## config.mk

```make
export PLATFORM = asap7
export DESIGN_NAME = branch_predictor
export DESIGN_NICKNAME = d
export VERILOG_FILES = /design/src/rtl/branch_pred_pkg.sv /design/src/rtl/sat_counter_2b.sv /design/src/rtl/branch_predictor.sv
export SDC_FILE = /design/constraint.sdc
export NUM_CORES = 1
export LEC_CHECK = 0
export BUFFER_PORTS_ARGS = -buffer_cell BUFx2_ASAP7_75t_R
export CAP_MARGIN = 20
export CORE_MARGIN = 1
export CORE_UTILIZATION = 55
export CORNER = BC
export CTS_CLUSTER_DIAMETER = 40
export DETAILED_ROUTE_END_ITERATION = 16
export PLACE_DENSITY_LB_ADDON = 0.1
export SETUP_SLACK_MARGIN = 30.0
export SYNTH_ARGS = -nofsm -noshare
export SYNTH_HDL_FRONTEND = slang
export SYNTH_SLANG_ARGS = --single-unit
```

## constraint.sdc

```tcl
# times in ps, capacitances in fF
create_clock -name clk_i -period 1040 [get_ports clk_i]
set_input_delay 156 -clock clk_i [delete_from_list [all_inputs] [get_ports clk_i]]
set_output_delay 156 -clock clk_i [all_outputs]
set_load 2 [all_outputs]
```

## src/rtl/branch_pred_pkg.sv

```systemverilog
// Shared types and constants for the BTB branch predictor.
// bp_entry_t field widths match the default branch_predictor parameters.
package branch_pred_pkg;

  localparam int BP_DATA_WIDTH = 32;
  localparam int BP_INDEX_BITS = 4;
  localparam int BP_TAG_BITS   = 8;

  typedef enum logic [1:0] {
    SNT = 2'b00,
    WNT = 2'b01,
    WT  = 2'b10,
    ST  = 2'b11
  } bp_ctr_t;

  typedef struct packed {
    logic                     valid;
    logic [BP_TAG_BITS-1:0]   tag;
    logic [BP_DATA_WIDTH-1:0] target;
    bp_ctr_t                  ctr;
  } bp_entry_t;

  localparam bp_ctr_t BP_CTR_RESET = WNT;
  localparam bp_ctr_t BP_CTR_ALLOC = WT;

  function automatic bp_entry_t bp_entry_reset();
    bp_entry_t e;
    e.valid  = 1'b0;
    e.tag    = '0;
    e.target = '0;
    e.ctr    = BP_CTR_RESET;
    return e;
  endfunction

endpackage

```

## src/rtl/sat_counter_2b.sv

```systemverilog
// Two-bit saturating direction counter: next state from current state and outcome.
// Pure combinational; saturates at SNT and ST.
module sat_counter_2b
  import branch_pred_pkg::*;
(
  input  logic [1:0] ctr_i,
  input  logic       taken_i,
  output logic [1:0] ctr_o
);

  always_comb begin
    ctr_o = ctr_i;
    if (taken_i) begin
      if (bp_ctr_t'(ctr_i) != ST) ctr_o = ctr_i + 2'b01;
    end else begin
      if (bp_ctr_t'(ctr_i) != SNT) ctr_o = ctr_i - 2'b01;
    end
  end

endmodule

```

## src/rtl/branch_predictor.sv

```systemverilog
// Direct-mapped BTB predictor with 2-bit counters; combinational predict, registered update.
// Define BRANCH_PRED_GSHARE_EN to move counters into a GHR-indexed pattern table.
module branch_predictor
  import branch_pred_pkg::*;
#(
  parameter int DATA_WIDTH = BP_DATA_WIDTH,
  parameter int INDEX_BITS = BP_INDEX_BITS,
  parameter int TAG_BITS   = BP_TAG_BITS
) (
  input  logic                  clk_i,
  input  logic                  rst_i,
  input  logic [DATA_WIDTH-1:0] PCF_i,
  output logic                  PredictTaken_o,
  output logic [DATA_WIDTH-1:0] PredictTarget_o,
  input  logic                  UpdateEn_i,
  input  logic [DATA_WIDTH-1:0] UpdatePC_i,
  input  logic                  UpdateTaken_i,
  input  logic [DATA_WIDTH-1:0] UpdateTarget_i,
  input  logic                  UpdatePredTaken_i,
  input  logic [DATA_WIDTH-1:0] UpdatePredTarget_i,
  output logic                  Mispredict_o
);

  localparam int NUM_ENTRIES = 1 << INDEX_BITS;
  localparam int TAG_LSB     = INDEX_BITS + 2;
  localparam int TAG_MSB     = INDEX_BITS + TAG_BITS + 1;

  bp_entry_t table_q [NUM_ENTRIES];
  bp_entry_t upd_entry_d;
  logic      upd_we;

  logic [INDEX_BITS-1:0] pcf_idx, upd_idx;
  logic [TAG_BITS-1:0]   pcf_tag, upd_tag;
  bp_entry_t             pcf_entry, upd_entry;
  logic                  pcf_hit, upd_hit;
  logic [1:0]            pcf_ctr, upd_ctr, upd_ctr_next;

  assign pcf_idx   = PCF_i[INDEX_BITS+1:2];
  assign pcf_tag   = PCF_i[TAG_MSB:TAG_LSB];
  assign upd_idx   = UpdatePC_i[INDEX_BITS+1:2];
  assign upd_tag   = UpdatePC_i[TAG_MSB:TAG_LSB];
  assign pcf_entry = table_q[pcf_idx];
  assign upd_entry = table_q[upd_idx];
  assign pcf_hit   = pcf_entry.valid && (pcf_entry.tag == pcf_tag);
  assign upd_hit   = upd_entry.valid && (upd_entry.tag == upd_tag);

  sat_counter_2b u_sat_counter (
    .ctr_i   (upd_ctr),
    .taken_i (UpdateTaken_i),
    .ctr_o   (upd_ctr_next)
  );

`ifdef BRANCH_PRED_GSHARE_EN
  logic [INDEX_BITS-1:0] ghr_q, ghr_d;
  bp_ctr_t               pht_q [NUM_ENTRIES];
  logic [INDEX_BITS-1:0] pht_rd_idx, pht_wr_idx;
  logic                  pht_we;
  bp_ctr_t               pht_wdata;
  logic                  unused_entry_ctr;

  // Counter update uses the pre-shift history, matching the index used when predicting.
  assign pht_rd_idx       = pcf_idx ^ ghr_q;
  assign pht_wr_idx       = upd_idx ^ ghr_q;
  assign pcf_ctr          = pht_q[pht_rd_idx];
  assign upd_ctr          = pht_q[pht_wr_idx];
  assign unused_entry_ctr = ^{pcf_entry.ctr, upd_entry.ctr};

  always_comb begin
    ghr_d     = ghr_q;
    pht_we    = 1'b0;
    pht_wdata = bp_ctr_t'(upd_ctr_next);
    if (UpdateEn_i) begin
      ghr_d = {ghr_q[INDEX_BITS-2:0], UpdateTaken_i};
      if (upd_hit) begin
        pht_we = 1'b1;
      end else if (UpdateTaken_i) begin
        pht_we    = 1'b1;
        pht_wdata = BP_CTR_ALLOC;
      end
    end
  end

  always_ff @(posedge clk_i) begin
    if (rst_i) begin
      ghr_q <= '0;
      for (int i = 0; i < NUM_ENTRIES; i++) pht_q[i] <= BP_CTR_RESET;
    end else begin
      ghr_q <= ghr_d;
      if (pht_we) pht_q[pht_wr_idx] <= pht_wdata;
    end
  end
`else
  assign pcf_ctr = pcf_entry.ctr;
  assign upd_ctr = upd_entry.ctr;
`endif

  always_comb begin
    upd_we      = 1'b0;
    upd_entry_d = upd_entry;
    if (UpdateEn_i) begin
      if (upd_hit) begin
`ifndef BRANCH_PRED_GSHARE_EN
        upd_we          = 1'b1;
        upd_entry_d.ctr = bp_ctr_t'(upd_ctr_next);
`endif
        if (UpdateTaken_i) begin
          upd_we             = 1'b1;
          upd_entry_d.target = UpdateTarget_i;
        end
      end else if (UpdateTaken_i) begin
        upd_we             = 1'b1;
        upd_entry_d.valid  = 1'b1;
        upd_entry_d.tag    = upd_tag;
        upd_entry_d.target = UpdateTarget_i;
        upd_entry_d.ctr    = BP_CTR_ALLOC;
      end
    end
  end

  // No write-to-read bypass: a same-cycle update is seen by predict one cycle later.
  always_ff @(posedge clk_i) begin
    if (rst_i) begin
      for (int i = 0; i < NUM_ENTRIES; i++) table_q[i] <= bp_entry_reset();
    end else if (upd_we) begin
      table_q[upd_idx] <= upd_entry_d;
    end
  end

  assign PredictTaken_o  = pcf_hit && pcf_ctr[1];
  assign PredictTarget_o = PredictTaken_o ? pcf_entry.target : PCF_i + DATA_WIDTH'(4);

  assign Mispredict_o = UpdateEn_i &&
                        ((UpdateTaken_i != UpdatePredTaken_i) ||
                         (UpdateTaken_i && (UpdateTarget_i != UpdatePredTarget_i)));

  logic unused_pc_bits;
  assign unused_pc_bits = ^{PCF_i[1:0], PCF_i[DATA_WIDTH-1:TAG_MSB+1],
                            UpdatePC_i[1:0], UpdatePC_i[DATA_WIDTH-1:TAG_MSB+1]};

endmodule

```

# ---- Word level (Yosys, flattened, before mapping)
# Memory sizes are Yosys's and may differ from the RTL's.
# Index checks and enable logic that the tools add are counted.
dict set report totals {
  ramBits 688
  mem_count 1
  input_bits 133
  regBits 0
  out_inout_bits 34
}
dict set report classes {
  mux 20
  n_eq_ne 5
  reduce_logical 8
  add_sub_neg 3
}
# name depth word_bits read_ports rd_clocked_by_memory_dff wr line_no
set memory_table {}
lappend memory_table {table_q 16 43 2 0 16 branch_predictor.sv:28} ;# bp_entry_t table_q [NUM_ENTRIES];
# op n
set op_table {}
lappend op_table {{$mux W43} 3}
lappend op_table {{$mux W32} 2}
lappend op_table {{$reduce_or A43 Y1} 1}
lappend op_table {{$mux W34} 1}
lappend op_table {{$add A32 B3 Y32 const B} 1}
lappend op_table {{$ne A32 B32 Y1} 1}
lappend op_table {{$eq A8 B8 Y1} 2}
lappend op_table {{$mux W1} 9}
lappend op_table {{$mux W9} 1}
lappend op_table {{$mux W2} 3}
lappend op_table {{$logic_and A1 B1 Y1} 5}
lappend op_table {{$mux W4} 1}
lappend op_table {{$add A2 B1 Y2 const B} 1}
lappend op_table {{$ne A2 B2 Y1 const B} 1}
lappend op_table {{$reduce_bool A2 Y1} 1}
lappend op_table {{$sub A2 B1 Y2 const B} 1}
lappend op_table {{$logic_or A1 B1 Y1} 1}
lappend op_table {{$ne A1 B1 Y1} 1}

# ---- Longest topological paths before layout
# Gate-level depths: netlist of run 1.
# An unclocked memory read counts as a cell.
dict set report logic_depth {
  ltp_word 10
  ltp_mapped 15
  ltp_nobuf 10
}

# ---- Modules after synthesis
# From an unflattened synthesis of run 1, not the netlist that was laid out.
dict set report unflattened {
  cells_unflattened 5938
  area_unflattened_um2 675.229
}
# mod area_each_um2 n_inst cells_each seq_area_each_um2
set by_module_without_submodules {}
lappend by_module_without_submodules {branch_predictor 674.908 1 5935 200.621}
lappend by_module_without_submodules {sat_counter_2b 0.321 1 3 0.000}

# ---- Worst setup path after synthesis of run 1
# No wires, ideal clock.
dict set report synth_path {
  path_kind {input-to-output}
  startpoint {input PCF_i[2]}
  endpoint {output PredictTarget_o[31]}
  required_time_ps 884.0
  arrival_time_ps 462.4
  n_path_buf 2
  stages 12
  setup_slack_ps 421.6
  cell_sequence {BUFx3 -> BUFx6f -> AND5x1 -> AND4x1 -> AND4x1 -> AND4x1 -> AND5x1 -> AND5x1 -> AND2x2 -> AND3x1 -> XNOR2x2 -> AOI21x1}
}
dict set report synth_between {
  elab_chain_cells 5
  word_cells_on_any_way 6
  cone_classes {1 x add/sub; 1 x eq/ne; 1 x mux; 2 x reduce/logical; 1 x memory}
}
# element line_no
set synth_rtl {}
lappend synth_rtl {{start, declared} branch_predictor.sv:12} ;# input logic [DATA_WIDTH-1:0] PCF_i,
lappend synth_rtl {{$mem_v2 Z16 W43} -}
lappend synth_rtl {{$eq A8 B8 Y1} branch_predictor.sv:44} ;# assign pcf_hit = pcf_entry.valid && (pcf_entry.tag == pcf_tag);
lappend synth_rtl {{$logic_and A1 B1 Y1} branch_predictor.sv:44}
lappend synth_rtl {{$logic_and A1 B1 Y1} branch_predictor.sv:129} ;# assign PredictTaken_o = pcf_hit && pcf_ctr[1];
lappend synth_rtl {{$mux W32 *} branch_predictor.sv:130} ;# assign PredictTarget_o = PredictTaken_o ? pcf_entry.target : PCF_i + DATA_WIDTH'(4);
lappend synth_rtl {{end, declared} branch_predictor.sv:14} ;# output logic [DATA_WIDTH-1:0] PredictTarget_o,
# Mark *: on every way between the ends. The rest lies on a longest branch, timed or not.

# ---- Worst setup path in the final report of run 1
dict set report layout_path {
  startpoint {input PCF_i[3]}
  endpoint {output PredictTarget_o[30]}
}
# The elaborated chain is that of the path after synthesis.

==> summary.txt, run 1 <==
Critical path
  – Data arrival time of the critical path: 730 ps
  – Cell-by-cell trace of the critical path: BUFx5 > INVx3 > BUFx3 > OA211x2 > OR3x1 > AND3x1 > AO21x1 > XNOR2x2 > AND5x1 > INVx1 > BUFx3 > AOI21x1 > BUFx2
  – CP most frequent cell: BUFx3
  – Top cell family by delay on the critical path: buffers and inverters
  – Worst-case reg-to-reg path depth: 11
  – Setup CP Type: input port to primary output
  – Required time reported for the critical path endpoint: 884 ps
  – Reg-to-reg slack, setup: 578 ps
  – Cell type of the slowest stage on the worst timing path: INVx3
  – Beginning of the critical path: PCF_i[3]
  – Crit Path Max Fanout: 91
  – Kind of end point of the critical path: primary output
  – Reg2reg start: table_q[7][40]
  – Buffer and inverter count on the worst path: 6
  – Maximum single-stage delay on the critical path: 91 ps
  – Critical Path Start Type: input port
  – R2R Path End: table_q[4][36]

Placed design
  – Buffers added on ports: 146
  – Half-perimeter wire length after placement: 10.7 mm
  – Placed Instances: 5231
  – Global placer's final weighted congestion: 0.591

Logic synthesis
  – Mean area per synthesized cell: 0.116 µm²
  – Combined area of all synthesized cells: 610 µm²
  – Unique cell type count in the Yosys netlist: 45
  – Number of synthesis warnings: 1
  – Share of synthesized area occupied by flip-flops and latches: 0.329
  – Nets in the synthesized netlist: 5393
  – Flop and latch count out of synthesis: 688
  – Cell count after synthesis: 5260

Floorplan
  – Cell row count: 123
  – Core region area: 1100 µm²
  – Die Area: 1250 µm²
  – Die W: 35.3 µm
  – Die Height: 35.3 µm
  – Initial cell density of the core: 0.552
  – I/O pin total: 167

STA
  – Final Hold Vio Count: 0
  – Fin crit share: 0.852
  – Fmax achieved: 1130 MHz
  – Slew at the pin closest to its max-slew limit: 328 ps
  – Clock Skew: 10.7 ps
  – Post-route setup TNS: 0 ps
  – Setup violation total in the final timing report: 0
  – Unrepaired setup endpoints after global routing: no
  – Worst slew slack as a fraction of its limit: -0.0250
  – Time the final worst path needs with I/O delays and setup: 886 ps
  – Max-slew violation count: 18

Clock tree
  – Number of buffers inserted to repair setup after CTS: 0
  – Root buffer selected by CTS: BUFx8
  – Number of levels the H-tree was split into: 2
  – Skew-Pair Late Insertion Delay: 81 ps
  – Clock transition at path regs: 15 ps
  – CTS tree: built
  – Quantity of hold-fixing buffers added after cts: 0
  – Resize count post-CTS: 0
  – Clk buf depth: 3
  – TritonCTS buffer count: 39
  – Num Clock Sinks: 688

Finish
  – Layout Nets: 5099
  – Largest registers ranked by flip-flop count: table_q: 688 flops
  – Ant. Diodes: 0
  – Final cell utilization of the core: 0.553
  – Flip-flop count of the largest register after layout: 688
  – Area grow syn2layout: 0.241%
  – Register ranked first by flip-flop count: table_q
  – Fraction of layout cells with a size suffix above 1: 0.253
  – Post-route insts no fill: 5303

Power and ir drop
  – NetSw: 609 µW
  – Combinational fraction of design power: 0.170
  – VDD IR max: 1.88 mV
  – Internal Dissipation: 1.60 mW
  – Part of the power in the clock network: 0.370
  – Switching fraction of total power: 0.276
  – Power density relative to cell area: 3610 nW/µm²
  – Leakage Power: 432 nW
  – Sequential cell fraction of total power: 0.460

Routing
  – DRT iter0 DRCs: 1762
  – Overall via count from detail_route: 51700
  – Average wire length per cell after detail routing: 3.79 µm
  – Detailed-router iteration count before antenna repair: 4
  – Post-route DRC violation count: 0
  – Final WL: 20.1 mm
  – Via-to-Cell Ratio: 9.75
  – DRT antenna net count: 0

Run status
  – Violations in the final reports: slew limit
  – Run status: finished with violations

Global route
  – First-pass GRT wire length: 27.5 mm
  – Number of global-route vias before repair: 41900
  – Leftover overflow at the end of global routing: 0
  – Pin count of the biggest net entering global routing: 154
  – Gr usage total: 0.186

Min path
  – Hold Path End: table_q[2][42]
  – Worst Hold Path Cells: 1
  – Hold Crit Start: table_q[2][42]
  – Class of the tightest hold or removal check: flop to flop

Flow run
  – Max-cap viol count: 0
-- worst max path at each step --
stage	to	slack, ps	cells past startpoint
2_1_floorplan	PredictTarget_o[31]	422	12
3_3_place_gp	PredictTarget_o[17]	197	13
3_5_place_dp	PredictTarget_o[30]	193	13
4_1_cts	PredictTarget_o[30]	196	13
5_1_grt	PredictTarget_o[30]	161	13
6_report	PredictTarget_o[30]	154	13
-- power groups by stage --
stage	combinational, mW	clock (mW)	sequential (mW)
CTS	0.362	0.809	1.02
finish	0.375	0.816	1.01
global placement	0.361	0	1.05
floorplan	0.303	0	1.05
detailed placement	0.362	0	1.05
global route	0.381	0.836	1.01
-- metrics by stage --
stage	hold slack, ps	instance area (µm²)	setup WS [ps]	total power, mW
3_3_place_gp	38.3	593	197	1.41
4_1_cts	38.5	611	196	2.19
2_1_floorplan	36.9	610	422	1.35
5_1_grt	39.7	611	161	2.23
3_5_place_dp	38.3	594	193	1.41
6_report	38.7	611	154	2.20
-- layer usage --
| metal | share of wire | routed length, µm | global-route usage |
|---|---|---|---|
| M3 | 0.49 | 9770 | 0.388 |
| M7 | 0 | 0 | 0 |
| M5 | 0.027 | 552 | 0.0315 |
| M2 | 0.33 | 6710 | 0.434 |
| M6 | 0 | 0 | 0 |
| M4 | 0.15 | 3090 | 0.0527 |
-- cell usage after synthesis, drive strengths merged --
library cell / instances / area (µm²)
AND3: 644 / 56.3
OR5: 13 / 1.52
AOI221: 5 / 1.02
OA22: 3 / 0.437
OA21: 160 / 16.3
OA222: 62 / 10.8
OR4: 52 / 5.31
AO33: 1 / 0.146
OA211: 441 / 51.4
AO31: 2 / 0.467
AO222: 7 / 1.22
AOI21: 49 / 5.72
NOR3: 3 / 0.481
AO32: 6 / 0.700
OR3: 207 / 18.1
OA221: 1 / 0.233
AO211: 3 / 0.700
XNOR2: 34 / 5.45
AND5: 5 / 0.583
AOI211: 8 / 1.40
NOR2: 31 / 2.71
OA33: 8 / 1.17
DFFHQN: 688 / 201
OA31: 1 / 0.219
AND4: 31 / 3.16
BUF: 546 / 42.9
OAI22: 12 / 1.75
MAJ: 1 / 0.131
INV: 668 / 29.3
OR2: 14 / 1.22
OAI21: 114 / 13.3
AND2: 137 / 12.0
XOR2: 29 / 4.65
AO221: 51 / 7.44
AO22: 15 / 1.97
AO21: 746 / 66.1
NAND3: 2 / 0.321
NAND2: 422 / 36.9
AOI22: 38 / 5.54
-- cell usage in the layout, fill, tap and decap left out, drive strengths merged, types with 7 or more instances in the layout --
cell type	count
OR4	52
OR3	207
OAI21	114
AOI22	38
XNOR2	34
AO222	7
OA33	8
AOI21	49
NAND2	422
AOI211	8
AO21	746
NOR2	31
BUF	273
OA222	62
AND4	31
OA21	160
XOR2	29
AO221	51
OAI22	12
AND3	644
AND2	137
OR2	14
AO22	15
OA211	441
DFFHQN	688
INV	676
OR5	13
-- kinds of logic after synthesis --
logic type,after synthesis,share of synthesized area
xor gates and xnor gates,63,0.0166
AOI/OAI and AO/OA,1733,0.309
buffers and inverters,1214,0.118
adders and majority gates,1,0.000215
and+or+nand+nor,1561,0.227
DFF,688,0.329
-- area by class of cell --
cell class                 instances  area [µm²]
fill                            5931         493
clock inverter                     8       0.642
clock buffer                      62        16.0
multi-input combinational       3358         337
inverter                         668        29.4
timing repair buffer             211        18.3
tap                              308        8.98
sequential                       688         201
Note: power is estimated with default switching activity, not from simulation.
==> run 2, diff against run 1 <==
- CORE_ASPECT_RATIO: unset -> 0.5
==> summary.txt, run 2 (synthesis gave the netlist of run 1 again) <==
Run status
  – Run status: finished with violations
  – Violations in the final reports: slew limit

Routing
  – Via-to-Cell Ratio: 10.1
  – Average wire length per cell after detail routing: 3.88 µm
  – Final WL: 20.2 mm
  – Post-route DRC violation count: 0
  – M3 wire length: 9.12 mm
  – M4 Wirelength: 4.03 mm
  – Overall via count from detail_route: 52500
  – Total routed wire length on the M2 layer: 6.58 mm
  – DRT antenna net count: 0
  – Detailed-router iteration count before antenna repair: 6
  – DRT iter0 DRCs: 1939

STA
  – Worst slew slack as a fraction of its limit: -0.261
  – Final Hold Vio Count: 0
  – Max-slew violation count: 145
  – Time the final worst path needs with I/O delays and setup: 847 ps
  – Hold_ws: 38.6 ps
  – Post-route setup TNS: 0 ps
  – Fmax achieved: 1180 MHz
  – Unrepaired setup endpoints after global routing: no
  – Setup violation total in the final timing report: 0
  – Fin crit share: 0.814
  – Clock Skew: 10.1 ps
  – Slew at the pin closest to its max-slew limit: 404 ps

Power and ir drop
  – Combinational fraction of design power: 0.163
  – Switching fraction of total power: 0.260
  – Leakage Power: 436 nW
  – VDD IR max: 1.82 mV
  – Sequential cell fraction of total power: 0.440
  – Tot Pwr: 2.30 mW
  – Internal Dissipation: 1.70 mW
  – Power density relative to cell area: 3760 nW/µm²
  – NetSw: 598 µW
  – Part of the power in the clock network: 0.397

Finish
  – Post-route standard cell area excluding fillers: 612 µm²
  – Fraction of layout cells with a size suffix above 1: 0.252
  – Area grow syn2layout: 0.385%
  – Flip-flop count of the largest register after layout: 688
  – Leading cell types in the layout, fill and taps excluded: 688 x DFFHQNx1, 686 x AO21x1, 660 x INVx1
  – Register ranked first by flip-flop count: table_q
  – Most common library cell in the layout ignoring fill and taps: DFFHQNx1
  – Layout Nets: 5107
  – Largest registers ranked by flip-flop count: table_q: 688 flops
  – Ant. Diodes: 0

Critical path
  – Beginning of the critical path: PCF_i[3]
  – Kind of end point of the critical path: primary output
  – Data arrival time of the critical path: 691 ps
  – Critical Path Start Type: input port
  – Required time reported for the critical path endpoint: 884 ps
  – Crit Path Max Fanout: 78
  – Reg2reg start: table_q[6][38]
  – Setup CP Type: input port to primary output

Global route
  – Pin count of the biggest net entering global routing: 128
  – Number of global-route vias before repair: 43600
  – Leftover overflow at the end of global routing: 0
  – First-pass GRT wire length: 27.9 mm
  – Gr usage total: 0.185

Floorplan
  – Die Height: 25.5 µm
  – Cell row count: 86
  – Die Area: 1250 µm²
  – Die W: 49.1 µm
  – Initial cell density of the core: 0.558
  – Core region area: 1090 µm²
  – I/O pin total: 167

Placed design
  – Global placer's final weighted congestion: 0.592
  – Placement Cell Area: 592 µm²
  – Half-perimeter wire length after placement: 11.0 mm
  – Buffers added on ports: 146

Clock tree
  – Root buffer selected by CTS: BUFx16f
  – TritonCTS buffer count: 34
  – Clock transition at path regs: 15 ps
  – Skew-Pair Late Insertion Delay: 73 ps
  – Num Clock Sinks: 688
  – Clk buf depth: 3
  – Quantity of hold-fixing buffers added after cts: 0
  – CTS tree: built
  – Number of buffers inserted to repair setup after CTS: 0
  – Number of levels the H-tree was split into: 2
  – Resize count post-CTS: 0

Min path
  – Class of the tightest hold or removal check: flop to flop
  – Hold Crit Start: table_q[2][42]

Flow run
  – Max-cap viol count: 0
run 2: metrics by stage:
step	std cells	util	setup slack, ps
after global routing	5215	0.561	198
after detailed placement	5150	0.542	230
after global placement	5149	0.542	241
after floorplan	5260	-	422
final	5215	0.561	193
after CTS	5211	0.560	231
run 2: final timing paths:
kind | slack [ps] | cells after the start | end
worst min register to register | 39 | 1 | table_q[2][42]
worst max-delay path | 193 | 12 | PredictTarget_o[19]
worst min-delay path | 39 | 1 | table_q[2][42]
worst max register to register | 578 | 11 | table_q[1][16]
run 2: layer usage:
metal	up-vias	GRT usage	share of wire
M4	485	0.0732	0.20
M5	4	0.0268	0.025
M1	17700	-	-
M3	5864	0.356	0.45
M6	0	0	0.000049
M7	-	0	0
M2	28400	0.444	0.33
run 2: layout make-up:
| type | instances | area, µm² |
|---|---|---|
| Fill cell | 5781 | 480 |
| Clock inverter | 4 | 0.539 |
| Inverter | 668 | 29.4 |
| Multi-Input combinational cell | 3358 | 337 |
| Clock buffer | 57 | 18.9 |
| Timing Repair Buffer | 224 | 19.2 |
| Sequential cell | 688 | 201 |
| Tap cell | 216 | 6.30 |
run 2: worst max-delay path, cell delays in order:
cell and delay [ps]:
BUFx5 36, OR2x2 88, OA222x2 52, AOI221x1 24
AO21x1 29, AOI211x1 11, AND4x1 23, AND5x1 81
BUFx3 43, AND3x1 33, AOI21x1 8, BUFx2 18
run 2: power by group through the flow:
stage | combinational [mW] | clock [mW] | sequential (mW)
floorplan | 0.303 | 0 | 1.05
global placement | 0.357 | 0 | 1.05
detailed placement | 0.359 | 0 | 1.05
CTS | 0.360 | 0.903 | 1.01
global route | 0.379 | 0.931 | 1.01
finish | 0.375 | 0.912 | 1.01
==> run 3, diff against run 2 <==
- clock period: 1040 -> 800 ps (I/O delays scaled with it)
==> summary.txt, run 3 (synthesis gave the netlist of run 1 again) <==
STA
  – Fmax achieved: 1390 MHz
  – Worst slew slack as a fraction of its limit: -0.284
  – Final Worst Setup Slack: 79.5 ps
  – Setup violation total in the final timing report: 0
  – Time the final worst path needs with I/O delays and setup: 721 ps
  – Fin crit share: 0.901
  – Clock Skew: 11.9 ps
  – Slew at the pin closest to its max-slew limit: 411 ps
  – Final Hold Vio Count: 0
  – Hold_ws: 38.6 ps
  – Unrepaired setup endpoints after global routing: no
  – Max-slew violation count: 59
  – Post-route setup TNS: 0 ps

Finish
  – Register ranked first by flip-flop count: table_q
  – Post-route insts no fill: 5232
  – Largest registers ranked by flip-flop count: table_q: 688 flops
  – Area grow syn2layout: 0.720%
  – Flip-flop count of the largest register after layout: 688
  – Layout Nets: 5129
  – Register area: 201 µm²
  – Fraction of layout cells with a size suffix above 1: 0.255
  – Area of the multi-input gates: 337 µm²
  – Final cell utilization of the core: 0.562
  – Leading cell types in the layout, fill and taps excluded: 688 x DFFHQNx1, 686 x AO21x1, 660 x INVx1
  – Most common library cell in the layout ignoring fill and taps: DFFHQNx1
  – Post-route standard cell area excluding fillers: 614 µm²
  – Ant. Diodes: 0
  – Number of filler instances in the final layout: 5852

Min path
  – Worst Hold Path Cells: 1
  – Hold Path End: table_q[11][42]
  – Class of the tightest hold or removal check: flop to flop
  – Hold Crit Start: table_q[11][42]

Power and ir drop
  – Tot Pwr: 2.96 mW
  – Internal Dissipation: 2.18 mW
  – Leakage Power: 440 nW
  – Switching fraction of total power: 0.262
  – Sequential cell fraction of total power: 0.445
  – Part of the power in the clock network: 0.391
  – Power density relative to cell area: 4820 nW/µm²
  – VDD IR max: 2.76 mV
  – Combinational fraction of design power: 0.164
  – NetSw: 777 µW

Floorplan
  – Core region area: 1090 µm²
  – Cell row count: 86
  – Initial cell density of the core: 0.558
  – Die W: 49.1 µm
  – I/O pin total: 167
  – Die Height: 25.5 µm
  – Die Area: 1250 µm²

Global route
  – Number of global-route vias before repair: 43500
  – Leftover overflow at the end of global routing: 0
  – M4 track utilization from global routing: 0.0711
  – Pin count of the biggest net entering global routing: 152
  – Gr usage total: 0.183
  – Most congested layer reported by global routing: M2
  – M3 routing resource usage after global routing: 0.349
  – Global routing usage on M2: 0.443
  – First-pass GRT wire length: 27.7 mm

Routing
  – DRT antenna net count: 0
  – Via-to-Cell Ratio: 9.95
  – Overall via count from detail_route: 52100
  – Final WL: 20.1 mm
  – Post-route DRC violation count: 0
  – Average wire length per cell after detail routing: 3.83 µm
  – DRT iter0 DRCs: 1940
  – Detailed-router iteration count before antenna repair: 5

Critical path
  – Beginning of the critical path: PCF_i[2]
  – Cell type of the slowest stage on the worst timing path: NAND2x2
  – Required time reported for the critical path endpoint: 680 ps
  – Top cell family by delay on the critical path: buffers and inverters
  – Kind of end point of the critical path: primary output
  – Maximum single-stage delay on the critical path: 75 ps
  – Setup CP Type: input port to primary output
  – Worst-case reg-to-reg path depth: 10
  – Crit Path Max Fanout: 29
  – R2R Path End: table_q[15][21]
  – Buffer and inverter count on the worst path: 6
  – Reg-to-reg slack, setup: 372 ps
  – Reg2reg start: table_q[14][38]
  – Data arrival time of the critical path: 601 ps
  – Critical Path Start Type: input port
  – Cell-by-cell trace of the critical path: BUFx2 > INVx2 > NAND2x2 > OA222x2 > AOI221x1 > AO21x1 > AOI211x1 > AND4x1 > AND5x1 > BUFx3 > INVx1 > BUFx3 > AOI21x1 > BUFx2

Flow run
  – Max-cap viol count: 0

Clock tree
  – Quantity of hold-fixing buffers added after cts: 0
  – Root buffer selected by CTS: BUFx16f
  – Number of buffers inserted to repair setup after CTS: 0
  – Number of levels the H-tree was split into: 2
  – Clock transition at path regs: 14 ps
  – Skew-Pair Late Insertion Delay: 74 ps
  – Clk buf depth: 3
  – Resize count post-CTS: 0
  – TritonCTS buffer count: 35
  – CTS tree: built
  – Num Clock Sinks: 688

Run status
  – Violations in the final reports: slew limit
  – Run status: finished with violations

Placed design
  – Pre-CTS WS: 99.9 ps
  – Half-perimeter wire length after placement: 11.4 mm
  – Placed Instances: 5173
  – Global placer's final weighted congestion: 0.594
  – Placement Cell Area: 595 µm²
  – Buffers added on ports: 146
-- run 3: how the worst max path moves through the flow --
stage | to | slack (ps) | depth (start not counted)
6_report | PredictTarget_o[18] | 79 | 14
5_1_grt | PredictTarget_o[17] | 80 | 14
4_1_cts | PredictTarget_o[5] | 99 | 14
3_5_place_dp | PredictTarget_o[5] | 100 | 14
3_3_place_gp | PredictTarget_o[5] | 98 | 14
2_1_floorplan | PredictTarget_o[31] | 254 | 12
-- run 3: cell type report --
class,instances,area share
Inverter,668,0.0478
Timing Repair Buffer,245,0.0360
Multi-Input combinational cell,3358,0.549
Clock inverter,5,0.000760
Tap cell,216,0.0103
Clock buffer,52,0.0295
Sequential cell,688,0.327
-- run 3: per-layer routing --
| metal | vias up | wire length (µm) |
|---|---|---|
| M6 | 4 | 13 |
| M5 | 20 | 578 |
| M2 | 28000 | 6570 |
| M7 | - | 4 |
| M3 | 5732 | 8920 |
| M1 | 17700 | - |
| M4 | 525 | 3960 |
-- run 3: power groups by stage --
stage	combinational (mW)	sequential [mW]	clock [mW]
after global routing	0.491	1.32	1.19
after global placement	0.463	1.36	0
after detailed placement	0.466	1.36	0
after floorplan	0.394	1.36	0
after CTS	0.467	1.32	1.15
final	0.484	1.32	1.16
